## config.mk

```make
export PLATFORM = ihp-sg13g2
export DESIGN_NAME = fd_pipeline_register
export DESIGN_NICKNAME = d
export VERILOG_FILES = /design/src/rtl/pipeline_pkg.sv /design/src/rtl/sat_counter.sv /design/src/rtl/fd_pipeline_register.sv
export SDC_FILE = /design/constraint.sdc
export NUM_CORES = 1
export LEC_CHECK = 0
export BUFFER_PORTS_ARGS = -buffer_cell sg13g2_buf_2
export CORE_MARGIN = 35
export CORE_UTILIZATION = 53
export CTS_BUF_LIST = sg13g2_buf_2
export CTS_CLUSTER_DIAMETER = 50
export DETAILED_ROUTE_END_ITERATION = 8
export PLACE_DENSITY_LB_ADDON = 0.3
export SLEW_MARGIN = 10
export SYNTH_ARGS = -nofsm -noshare
export SYNTH_HDL_FRONTEND = slang
export SYNTH_SLANG_ARGS = --single-unit
```

## constraint.sdc

```tcl
create_clock -name clk -period 1.3 [get_ports clk]
set_clock_uncertainty 0.05 [all_clocks]
set_input_delay 0 -clock clk [delete_from_list [all_inputs] [get_ports clk]]
set_output_delay 0 -clock clk [all_outputs]
set_load 0.01 [all_outputs]
```

## src/rtl/pipeline_pkg.sv

```systemverilog
// Shared types and constants for the fetch/decode pipeline boundary.
package pipeline_pkg;

  localparam logic [15:0] NOP_WORD             = 16'h0000;
  localparam int unsigned IMM_FLAG_BIT_DEFAULT = 15;

  typedef enum logic {
    S_FIRST = 1'b0,
    S_IMM   = 1'b1
  } fd_state_t;

endpackage

```

## src/rtl/sat_counter.sv

```systemverilog
// Saturating up-counter with synchronous clear; holds at all-ones instead of wrapping.
module sat_counter #(
  parameter int unsigned CNT_W = 16
) (
  input  logic             clk_i,
  input  logic             clear_i,
  input  logic             inc_i,
  output logic [CNT_W-1:0] count_o
);

  logic [CNT_W-1:0] count_q, count_d;

  always_comb begin
    count_d = count_q;
    if (inc_i && (count_q != {CNT_W{1'b1}})) begin
      count_d = count_q + {{(CNT_W-1){1'b0}}, 1'b1};
    end
  end

  always_ff @(posedge clk_i) begin
    if (clear_i) begin
      count_q <= '0;
    end else begin
      count_q <= count_d;
    end
  end

  assign count_o = count_q;

endmodule

```

## src/rtl/fd_pipeline_register.sv

```systemverilog
// Fetch/decode stage register: assembles opcode+immediate pairs and presents one
// instruction per valid cycle, honouring stall (hold) and flush (bubble).
module fd_pipeline_register
  import pipeline_pkg::*;
#(
  parameter int unsigned WORD_W       = 16,
  parameter int unsigned IMM_FLAG_BIT = IMM_FLAG_BIT_DEFAULT,
  parameter int unsigned CNT_W        = 16
) (
  input  logic              clk,
  input  logic              reset,
  input  logic [WORD_W-1:0] fetch_word_IN,
  input  logic [WORD_W-1:0] fetch_pc_IN,
  input  logic              fetch_valid_IN,
  input  logic              stall,
  input  logic              flush,
  output logic [WORD_W-1:0] instruction_OUT,
  output logic [WORD_W-1:0] immediate_OUT,
  output logic [WORD_W-1:0] pc_OUT,
  output logic              valid_OUT,
  output logic              two_word_OUT,
  output logic              waiting_imm_OUT,
  output logic [CNT_W-1:0]  bubble_count_OUT
);

  localparam logic [WORD_W-1:0] Nop = WORD_W'(NOP_WORD);

  fd_state_t         state_q, state_d;
  logic [WORD_W-1:0] op_buf_q, op_buf_d;
  logic [WORD_W-1:0] pc_buf_q, pc_buf_d;
  logic [WORD_W-1:0] instr_q, instr_d;
  logic [WORD_W-1:0] imm_q, imm_d;
  logic [WORD_W-1:0] pc_q, pc_d;
  logic              valid_q, valid_d;
  logic              two_q, two_d;
  logic              bubble_inc;

  always_comb begin
    state_d    = state_q;
    op_buf_d   = op_buf_q;
    pc_buf_d   = pc_buf_q;
    instr_d    = instr_q;
    imm_d      = imm_q;
    pc_d       = pc_q;
    valid_d    = valid_q;
    two_d      = two_q;
    bubble_inc = 1'b0;

    if (flush) begin
      state_d    = S_FIRST;
      op_buf_d   = '0;
      pc_buf_d   = '0;
      instr_d    = Nop;
      imm_d      = '0;
      pc_d       = '0;
      valid_d    = 1'b0;
      two_d      = 1'b0;
      bubble_inc = 1'b1;
    end else if (!stall) begin
      if (!fetch_valid_IN) begin
        // Pending S_IMM keeps its buffered opcode; pc_OUT is left as-is.
        instr_d    = Nop;
        imm_d      = '0;
        valid_d    = 1'b0;
        two_d      = 1'b0;
        bubble_inc = 1'b1;
      end else if (state_q == S_IMM) begin
        instr_d = op_buf_q;
        pc_d    = pc_buf_q;
        imm_d   = fetch_word_IN;
        valid_d = 1'b1;
        two_d   = 1'b1;
        state_d = S_FIRST;
      end else if (fetch_word_IN[IMM_FLAG_BIT]) begin
        op_buf_d   = fetch_word_IN;
        pc_buf_d   = fetch_pc_IN;
        instr_d    = Nop;
        imm_d      = '0;
        pc_d       = '0;
        valid_d    = 1'b0;
        two_d      = 1'b0;
        state_d    = S_IMM;
        bubble_inc = 1'b1;
      end else begin
        instr_d = fetch_word_IN;
        pc_d    = fetch_pc_IN;
        imm_d   = '0;
        valid_d = 1'b1;
        two_d   = 1'b0;
      end
    end
  end

  always_ff @(posedge clk) begin
    if (reset) begin
      state_q  <= S_FIRST;
      op_buf_q <= '0;
      pc_buf_q <= '0;
      instr_q  <= Nop;
      imm_q    <= '0;
      pc_q     <= '0;
      valid_q  <= 1'b0;
      two_q    <= 1'b0;
    end else begin
      state_q  <= state_d;
      op_buf_q <= op_buf_d;
      pc_buf_q <= pc_buf_d;
      instr_q  <= instr_d;
      imm_q    <= imm_d;
      pc_q     <= pc_d;
      valid_q  <= valid_d;
      two_q    <= two_d;
    end
  end

  sat_counter #(
    .CNT_W(CNT_W)
  ) u_bubble_cnt (
    .clk_i  (clk),
    .clear_i(reset),
    .inc_i  (bubble_inc),
    .count_o(bubble_count_OUT)
  );

  assign instruction_OUT = instr_q;
  assign immediate_OUT   = imm_q;
  assign pc_OUT          = pc_q;
  assign valid_OUT       = valid_q;
  assign two_word_OUT    = two_q;
  assign waiting_imm_OUT = (state_q == S_IMM);

endmodule

```

==> summary.md, run 1 <==
| Metric | Value |
|---|---|
| DR iter-0 viols | roughly 310 |
| Avg WL per Cell | 24.90 um |
| DR pass1 iterations | 4 |
| Final wirelength | 19.70 mm |
| Reg-to-reg setup timing slack | 40 ps |
| DR vias | approximately 4300 |
| Post-synthesis cell type count | 34 |
| Post-route setup slack | 44.58 ps |
| DRC Markers | 0 |
| Post-CTS Setup Repair Bufs | 0 |
| Crit-path slowest cell | dfrbpq_1 |
| Non-Filler Instances | around 790 |
| Core Rows | 33 |
| Initial antenna violation count | 0 |
| Cell Area, Synth | 8704 sq um |
| Layout area overhead | 28.00% |
| H-Tree Depth | 4 |
| Max-fanout violation count | 1 |
| Number of global-route vias before repair | 4456 |
| Finish-stage setup viols | 0 |
| Maxcap violations | 0 |
| Final Hold Fails | 0 |
| Static Leak | 359.4 nW |
| Share of cells above drive strength 1 | 16.43% |
| WP data required | roughly 1500 ps |
| CORE AREA | 15930 sq um |
| Setup WS pre-CTS | roughly 75 ps |
| Seq pwr share | ~75% |
| Unrepaired setup endpoints after global routing | false |
| Ant diodes | 0 |
| Max clock buf depth | 2 |
| Io pins | between 100 and 150 |
| #FFs+latches synth | 99 |
| HPWL Detailed | 15.56 mm |
| Max rail drop VDD | 10190 uV |
| Worst slew pin tran | 260.0 ps |
| CTS tree | built |
| Die Y | 198.2 um |
| Net switching power | 0.9558 mW |
| WS Path Type | reg -> reg |
| Clock buffer count from CTS | 17 |
| Largest net degree at the start of global routing | 17 |
| Number of synthesis warnings | 1 |
| Outcome | finished, violations left |
| CP delay by family, top | simple AND/OR/NAND/NOR gates |
| Power density over cell area | 502.6 nW/um^2 |
| Vias per cell | about 5.4 |
| Setup TNS | 0 ps |
| Failing checks | fanout limit |
| Crit start category | flip-flop |
| Worst path max stage delay | 280 ps |
| Fillcell total | 739 |
| Tap Cells | 0 |
| All-Layer GR Usage | under 10% |
| I/O Buffers | 103 |
| CP max FO | 7 |
| Nature of the critical path endpoint | flip-flop |
| Clk Latency, worst-skew pair | 340 ps |
| Post-route minimum period | 1255 ps |
| GR Overflow Total | 0 |
| Initial Util | 54.65% |
| Worst Hold Class | in -> reg |
| Root buf cell | buf_2 |
| WP buf/inv | 0 |
| Chip Width | slightly below 200 um |
| Register area share after synthesis | 55.73% |
| Leading area contributor after synthesis | dfrbpq_1 |
| Synth Flop Type | dfrbpq_1 |
| Nets@finish | 817 |
| Max Clock Freq | 796.5 MHz |
| Rel. slew slack | 89.63% |
| Clock transition at path regs | 80 ps |
| Final Cycle Share | 96.57% |
| Critical path cell sequence | and4_1 -> nand2_2 -> nor4_1 -> mux2_1 |
| Gate power share | 8.3% |
| Slew Limit Fails | 0 |
| Final Core Density | ~70% |
| Clk network pwr share | 17.0% |
| CTS sink cnt | 99 |
| DIE AREA | a little under 40000 sq um |
| Internal Power | 4.643 mW |
| RD Place Congestion | 0.5310 |
| Synth top area share | a little under three fifths |
| Synth Area per Inst | 17.27 sq um |
| Antenna Violating Nets Remaining | 0 |
| First-pass GRT wire length | 30.28 mm |
| Top cells by area, synth | dfrbpq_1 (56%), nand2_1 (7.4%), a21oi_1 (5.3%), a22oi_1 (4.1%), a221oi_1 (3.7%) |
| Placed Instances | about 730 |
| Worst Path Arrival | 1450 ps |
| Synth Instances | 504 |
| Sw Share | between 15 and 20% |
worst paths after layout:
path	cells after the start	start	endpoint
setup / recovery	4	u_bubble_cnt.count_o[2]	u_bubble_cnt.count_o[12]
hold / removal	3	reset	u_bubble_cnt.count_o[3]
setup reg to reg	4	u_bubble_cnt.count_o[2]	u_bubble_cnt.count_o[12]
hold reg to reg	2	op_buf_q[7]	op_buf_q[7]
worst min-delay path: cells and delay by family:
kind / cells / cell delay (ps)
compound gates: 1 / 50
buf+inv: 2 / 470
per-layer routing:
layer / wire length (um) / GRT usage (%)
Metal5: 16 / 0
Metal4: 354 / 0
Metal3: 8238 / 9.624
Metal2: 11090 / 17.76
timing repair:
action                                 in CTS  in global routing
endpoints found under the hold margin      84                  0
resized for setup                           0                  3
setup endpoints to repair                   0                  8
hold buffers                               36                  0
kinds of logic after synthesis:
family                 Yosys count  share of synthesized area (%)
AO/OA/AOI/OAI                  111                          13.66
buffers and inverters           61                          6.797
flip-flops                      99                          55.73
multiplexers                     5                          1.042
other                            1                        0.08340
AND/OR/NAND/NOR                227                          22.68
cells in the mapped netlist (all sizes together) (5+ instances only):
library cell	instances
and3	6
dfrbpq	99
inv	14
or4	6
nor3	20
a22oi	33
nand3	7
nor2	44
mux2	5
nor2b	22
a21oi	51
buf	47
a221oi	22
nor4	6
nand2	90
nand4	8
state kept, by name (all words and copies together) (netlist names):
name,cells
instruction_OUT,16
two_word_OUT,1
pc_OUT,16
op_buf_q,16
immediate_OUT,16
pc_buf_q,16
u_bubble_cnt.count_o,16
waiting_imm_OUT,1
valid_OUT,1
cells in the final DEF, fill, tap and decap left out:
cell type / instances
a21o_1: 1
a21oi_1: 51
a221oi_1: 22
a22oi_1: 33
and2_1: 1
and2_2: 1
and3_1: 6
and4_1: 4
buf_1: 64
buf_2: 123
dfrbpq_1: 99
dlygate4sd3_1: 36
inv_1: 27
mux2_1: 5
nand2_1: 89
nand2_2: 1
nand2b_1: 3
nand2b_2: 1
nand3_1: 7
nand3b_1: 2
nand4_1: 8
nor2_1: 43
nor2_2: 1
nor2b_1: 22
nor3_1: 18
nor3_2: 2
nor4_1: 5
nor4_2: 1
o21ai_1: 4
or2_1: 3
or3_1: 3
or4_1: 6
tiehi: 99
through the flow:
stage / power [mW] / instance area (sq um) / hold WS, ps
4_1_cts: 5.618 / 11140 / 128.6
3_5_place_dp: 4.667 / 10320 / 135.4
3_3_place_gp: 4.654 / 10320 / 127.8
5_1_grt: 5.772 / 11140 / 99.61
2_1_floorplan: 4.539 / 9415 / 55.76
6_report: 5.599 / 11140 / 144.5
power by group through the flow:
stage / clock (mW) / sequential [mW] / combinational, mW
2_1_floorplan: 0 / 4.28 / 0.259
3_3_place_gp: 0 / 4.28 / 0.378
3_5_place_dp: 0 / 4.28 / 0.389
4_1_cts: 0.981 / 4.18 / 0.459
5_1_grt: 1.09 / 4.17 / 0.514
6_report: 0.951 / 4.18 / 0.465
final cells by class:
cell class / count / area [sq um] / share of cell area (%)
Clock inverter: 13 / 70.76 / 0.6352
Sequential cell: 99 / 4850 / 43.53
Tie cell: 99 / 718.5 / 6.450
Multi-Input combinational cell: 343 / 3257 / 29.23
Timing Repair Buffer: 206 / 2014 / 18.08
Inverter: 14 / 76.20 / 0.6840
Clock buffer: 17 / 154.2 / 1.384
No activity file was read; power rests on OpenSTA's default activity.
==> run 2, diff against run 1 <==
Settings changed: SYNTH_HIERARCHICAL set to 1.
==> run 2 against run 1 <==
The run still ends with fanout limit unresolved. Sequential share of layout area down 1.7 points. Sequential power down 1%. Core utilization down 1.4 points. Flip-flop and latch count unchanged. Synthesized cell count up 5.0%. Worst hold slack better by 2.1 ps. Critical path depth up 4. Fmax up 0.14%. Highest routed layer is now Metal4. Register-to-register slack about the same.
==> summary.md, run 2 <==
| Metric | Value |
|---|---|
| Synth Area per Inst | 17.44 sq um |
| I/O Buffers | 103 |
| Avg WL per Cell | 24.76 um |
| Commonest cells after routing, fill and taps aside | buf_2 (136), tiehi (99), dfrbpq_1 (98), a21oi_1 (94), nand3_1 (86) |
| All-Layer GR Usage | 6.579% |
| Non-Filler Instances | 833 |
| DR vias | 4661 |
| Unrepaired setup endpoints after global routing | true |
| CTS sink cnt | 99 |
| DIE AREA | 40780 sq um |
| DRC Markers | 0 |
| GR Overflow Total | 0 |
| Clk network pwr share | between 10% and 20% |
| Clock buffer count from CTS | 17 |
| Gate power share | 7.5% |
| Static Leak | 384.1 nW |
| #FFs+latches synth | 99 |
| Failing checks | fanout limit |
| Xor and xnor area share after synthesis | 0% |
| Final Core Density | 68.57% |
| WS Path Type | reg -> reg |
| Final Hold Fails | 0 |
| Largest net degree at the start of global routing | 17 |
| Final wirelength | between 20 and 25 mm |
| Max-fanout violation count | 1 |
| Power density over cell area | 471.7 nW/um^2 |
| Setup WS pre-CTS | 17.06 ps |
| Number of global-route vias before repair | 4726 |
| Sw Share | roughly 16% |
| Synth Instances | 529 |
| Max rail drop VDD | 10810 uV |
| Crit start category | flip-flop |
| Share of cells above drive strength 1 | 18.37% |
| Clock transition at path regs | 80 ps |
| Metal3 wire len | about 8.5 mm |
| Ant diodes | 0 |
| DR pass1 iterations | 4 |
| Chip Width | between 200 and 250 um |
| Top post-synthesis cells by count | dfrbpq_1 (99), a21oi_1 (95), nand3_1 (86) |
| Core Rows | 34 |
| Synth top area share | 52.56% |
| Slew Limit Fails | 0 |
| Min-delay src | reset |
| HPWL Detailed | 16.32 mm |
| Post-synthesis cell type count | 32 |
| CTS tree | built |
| Clk Latency, worst-skew pair | 340 ps |
| Commonest non-fill, non-tap cell in the layout | buf_2 |
| Reg-to-reg setup timing slack | 50 ps |
| Max clock buf depth | 2 |
| R2R Path Start | waiting_imm_OUT |
| Rel. slew slack | 90.82% |
| WP data required | 1480 ps |
| Initial antenna violation count | 0 |
| CORE AREA | 16900 sq um |
| Root buf cell | buf_2 |
| Post-route setup slack | approximately 46 ps |
| Post-route minimum period | around 1300 ps |
| Cell Area, Synth | 9228 sq um |
| Number of synthesis warnings | 4 |
| CP max FO | 5 |
| Top cells by area, synth | dfrbpq_1 (53%), a21oi_1 (9.3%), nand3_1 (8.5%), o21ai_1 (4.0%), mux2_1 (3.7%) |
| Net switching power | 0.8977 mW |
| Placed Instances | 764 |
| Mux share of post-synthesis cell area | 3.736% |
| Nets@finish | 859 |
| Fillcell total | 857 |
| Finish-stage setup viols | 0 |
| Routed Metal2 length | ~12 mm |
| Register area share after synthesis | 52.56% |
| DR iter-0 viols | 262 |
| Max Clock Freq | 797.7 MHz |
| Worst Path Arrival | 1430 ps |
| Io pins | about 100 |
| Compound-Gate Fraction of Synth Area | 15.39% |
| Largest family of logic cells by synthesized area | simple AND/OR/NAND/NOR gates |
| Tap Cells | 0 |
| Initial Util | 54.59% |
| Maxcap violations | 0 |
| RD Place Congestion | 0.5261 |
| Internal Power | about 4.6 mW |
| Final Cycle Share | 96.44% |
| Worst slew pin tran | ~230 ps |
| Vias per cell | 5.595 |
| Pwr Total | ~5.5 mW |
| Critical Path Source | waiting_imm_OUT |
| Die Y | 202.0 um |
| Simple-gate area share of the yosys netlist | 18.21% |
| Antenna Violating Nets Remaining | 0 |
| Outcome | finished, violations left |
| First-pass GRT wire length | 31.74 mm |
| Top-count cell post-synth | dfrbpq_1 |
| Layout area overhead | 25.60% |
| H-Tree Depth | 4 |
| Synth Flop Type | dfrbpq_1 |
| Metal4 Routed Length | about 570 um |
| Leading area contributor after synthesis | dfrbpq_1 |
| Worst Hold Class | in -> reg |
| Seq pwr share | 75.5% |
| Nature of the critical path endpoint | flip-flop |
## run 2: cell families (layout without fill, tap and decap cells)
family          after synthesis  count (layout)
buf+inv                      71             278
simple gates                185             185
compound gates              153             153
other cells                   2              99
mux                          19              19
flops                        99              99
## run 2: final timing paths
| check | cells after the start | to |
|---|---|---|
| worst min register to register | 2 | op_buf_q[15] |
| worst max register to register | 8 | u_bubble_cnt/count_o[13] |
| worst min-delay path | 3 | u_bubble_cnt/count_o[12] |
| worst max-delay path | 8 | u_bubble_cnt/count_o[13] |
## run 2: worst max-delay path, stage by stage, from the launching register on
cell and delay [ps]:
dfrbpq_2 200, nand2b_2 110, a21oi_2 60, or2_2 130, nand4_1 120, nor4_2 100
buf_2 130, nand3_1 120, nor2b_2 120
## run 2: layout make-up
cell class / count / area (sq um) / area share (%)
multi-input combinational: 357 / 3487 / 30.09
inverter: 23 / 125.2 / 1.080
tie: 99 / 718.5 / 6.199
clock buffer: 17 / 154.2 / 1.331
clock inverter: 13 / 70.76 / 0.6105
sequential: 99 / 4852 / 41.86
timing repair buffer: 225 / 2183 / 18.83
## run 2: stage by stage
step | hold WS, ps | area (sq um) | TNS (ps)
after floorplan | 56.45 | 9937 | -22.55
after global placement | 130.2 | 10690 | 0
after detailed placement | 130.3 | 10690 | 0
after CTS | 128.1 | 11520 | 0
after global routing | 104.8 | 11590 | -113.2
final | 146.6 | 11590 | 0
## run 2: power by group through the flow
stage | Combinational, mW | Clock, mW | Sequential, mW
floorplan | 0.252 | 0 | 4.22
CTS | 0.398 | 0.966 | 4.12
detailed placement | 0.328 | 0 | 4.22
finish | 0.410 | 0.932 | 4.12
global route | 0.452 | 1.07 | 4.11
global placement | 0.318 | 0 | 4.22
## run 2: routing by layer
layer / part of all wire [%] / global-route usage [%]
Metal2: 56 / 17.18
Metal3: 41 / 9.900
Metal4: 2.8 / 0
Metal5: 0 / 0
## run 2: what timing repair did
action / in CTS / in global routing
setup buffers: 1 / 2
hold buffers: 36 / 0
gates cloned: 0 / 0
endpoints found under the hold margin: 87 / 0
setup endpoints to repair: 5 / 52
pin swaps: 1 / 6
resized for setup: 3 / 14
==> run 3, diff against run 2 <==
Settings changed: CORE_UTILIZATION 53 to 52.
Clock period 1.3 ns to 1.1 ns, I/O delays scaled along.
==> run 3 against run 2 <==
The run ends with fanout limit, setup timing unresolved. Non-clock buffer count increased by 28. Die area increased by 1.3%. Sequential share of layout area decreased by 1.3 points. Critical path depth unchanged. Final area increased by 3.3%. Wire length increased by 4.1%. Global-route usage increased by 0.25 points. Power increased by 20%. Fmax decreased by 5.5%. Combinational power increased by 29%. Largest power group unchanged.
==> summary.md, run 3 (same netlist as run 2, synthesis figures left out) <==
| Metric | Value |
|---|---|
| Nets@finish | between 800 and 900 |
| Failing checks | fanout limit, setup timing |
| Chip Width | about 200 um |
| Core Rows | 34 |
| Io pins | about 100 |
| CORE AREA | between 15000 and 20000 sq um |
| All-Layer GR Usage | 6.828% |
| Seq pwr share | 74.5% |
| WS Path Type | reg -> reg |
| Setup TNS | -3362 ps |
| Worst Path Arrival | around 1500 ps |
| Layout area overhead | 29.69% |
| Placed Instances | between 700 and 800 |
| Final Hold Fails | 0 |
| Power density over cell area | 546.0 nW/um^2 |
| Max-fanout violation count | 1 |
| Final Cycle Share | 120.6% |
| Worst slew pin tran | 218.3 ps |
| Vias per cell | 5.557 |
| Post-route minimum period | 1327 ps |
| CTS tree | built |
| Final Core Density | between 70% and 80% |
| Ant diodes | 0 |
| Die Y | around 200 um |
| Worst hold margin | around 64 ps |
| Final wirelength | 21.47 mm |
| Critical Path Source | waiting_imm_OUT |
| Commonest non-fill, non-tap cell in the layout | buf_2 |
| Outcome | finished, violations left |
| GR Overflow Total | 0 |
| WP data required | 1280 ps |
| DR pass1 iterations | 4 |
| Largest net degree at the start of global routing | 17 |
| CP max FO | 4 |
| Net switching power | 1.106 mW |
| DR iter-0 viols | 380 |
| Tap Cells | 0 |
| R2R Path Start | waiting_imm_OUT |
| Nature of the critical path endpoint | flip-flop |
| Commonest cells after routing, fill and taps aside | buf_2 (147), tiehi (99), dfrbpq_1 (98), a21oi_1 (92), nand3_1 (86) |
| Avg WL per Cell | 24.94 um |
| Max Clock Freq | ~750 MHz |
| DIE AREA | 41300 sq um |
| Post-route setup slack | -226.5 ps |
| I/O Buffers | about 100 |
| Min-delay src | stall |
| Clk network pwr share | 17.4% |
| Worst Hold Class | in -> reg |
| Gate power share | 8.1% |
| Number of global-route vias before repair | 4843 |
| First-pass GRT wire length | about 33 mm |
| Initial Util | 54.00% |
| CTS sink cnt | about 100 |
| Static Leak | 390.7 nW |
| Max rail drop VDD | 5960 uV |
| Sw Share | 16.93% |
| Unrepaired setup endpoints after global routing | true |
| Maxcap violations | 0 |
| Share of cells above drive strength 1 | 20.56% |
| DRC Markers | 0 |
| DR vias | 4785 |
| RD Place Congestion | about 0.55 |
| Clk Latency, worst-skew pair | 340 ps |
| Internal Power | 5.428 mW |
| Slew Limit Fails | 0 |
| Crit start category | flip-flop |
| Clock buffer count from CTS | 17 |
| HPWL Detailed | 16.90 mm |
| Antenna Violating Nets Remaining | 0 |
| Initial antenna violation count | 0 |
| Rel. slew slack | between 90% and 100% |
| Non-Filler Instances | 861 |
| Finish-stage setup viols | 37 |
| Max clock buf depth | 2 |
| Root buf cell | buf_2 |
| H-Tree Depth | 4 |
| Clock transition at path regs | 90 ps |
## run 3: cell types whose count changed in the layout (fill, tap and decap cells not counted), moves of 2 or more
cell,previous run,this run
a21oi_1,94,92
a21oi_2,1,3
buf_1,69,73
buf_2,136,147
buf_4,1,7
buf_8,0,7
## run 3: final cells by class
| cell class | count | area, sq um |
|---|---|---|
| clock buffer | 17 | 154.2 |
| fill | 801 | 5120 |
| sequential | 99 | 4852 |
| timing repair buffer | 253 | 2564 |
| clock inverter | 13 | 70.76 |
| inverter | 23 | 125.2 |
| multi-input combinational | 357 | 3484 |
| tie | 99 | 718.5 |
## run 3: path summary, 6_finish.rpt
check,end,slack [ps],cells after the start
worst max-delay path,u_bubble_cnt/count_o[6],-230,8
worst min-delay path,immediate_OUT[12],60,5
worst max register to register,u_bubble_cnt/count_o[6],-230,8
worst min register to register,op_buf_q[15],270,2
## run 3: timing repair
| action | CTS | global route |
|---|---|---|
| hold buffers | 36 | 0 |
| pin swaps | 10 | 6 |
| setup buffers | 10 | 2 |
| gates resized for setup | 13 | 13 |
| setup endpoints to repair | 51 | 55 |
| endpoints found under the hold margin | 85 | 0 |
## run 3: power groups by stage
stage / clock network [mW] / registers [mW] / logic, mW
after floorplan: 0 / 4.99 / 0.297
after global placement: 0 / 4.98 / 0.414
after detailed placement: 0 / 4.98 / 0.423
after CTS: 1.17 / 4.86 / 0.512
after global routing: 1.30 / 4.85 / 0.579
final: 1.14 / 4.87 / 0.530
## run 3: worst max-delay path, cell delays in order (launching register included)
cell,delay (ps)
dfrbpq_2,200
nand2b_1,110
a21oi_2,90
or2_1,120
buf_2,90
and4_1,170
nand4_1,170
a21o_1,150
a21oi_1,60
## run 3: per-stage QoR
stage,power [mW],instance area (sq um),setup WS [ps]
2_1_floorplan,5.284,9937,-214.5
3_3_place_gp,5.395,10980,-170.2
5_1_grt,6.728,11970,-262.0
4_1_cts,6.543,11900,-198.5
6_report,6.535,11970,-226.5
3_5_place_dp,5.405,10980,-213.2
## run 3: metal layers
layer	up-vias	routed length, um	GRT usage, %
Metal1	2483	-	-
Metal2	2183	11800	17.62
Metal3	119	8907	10.25
Metal4	0	763	0.1872
Metal5	-	0	0
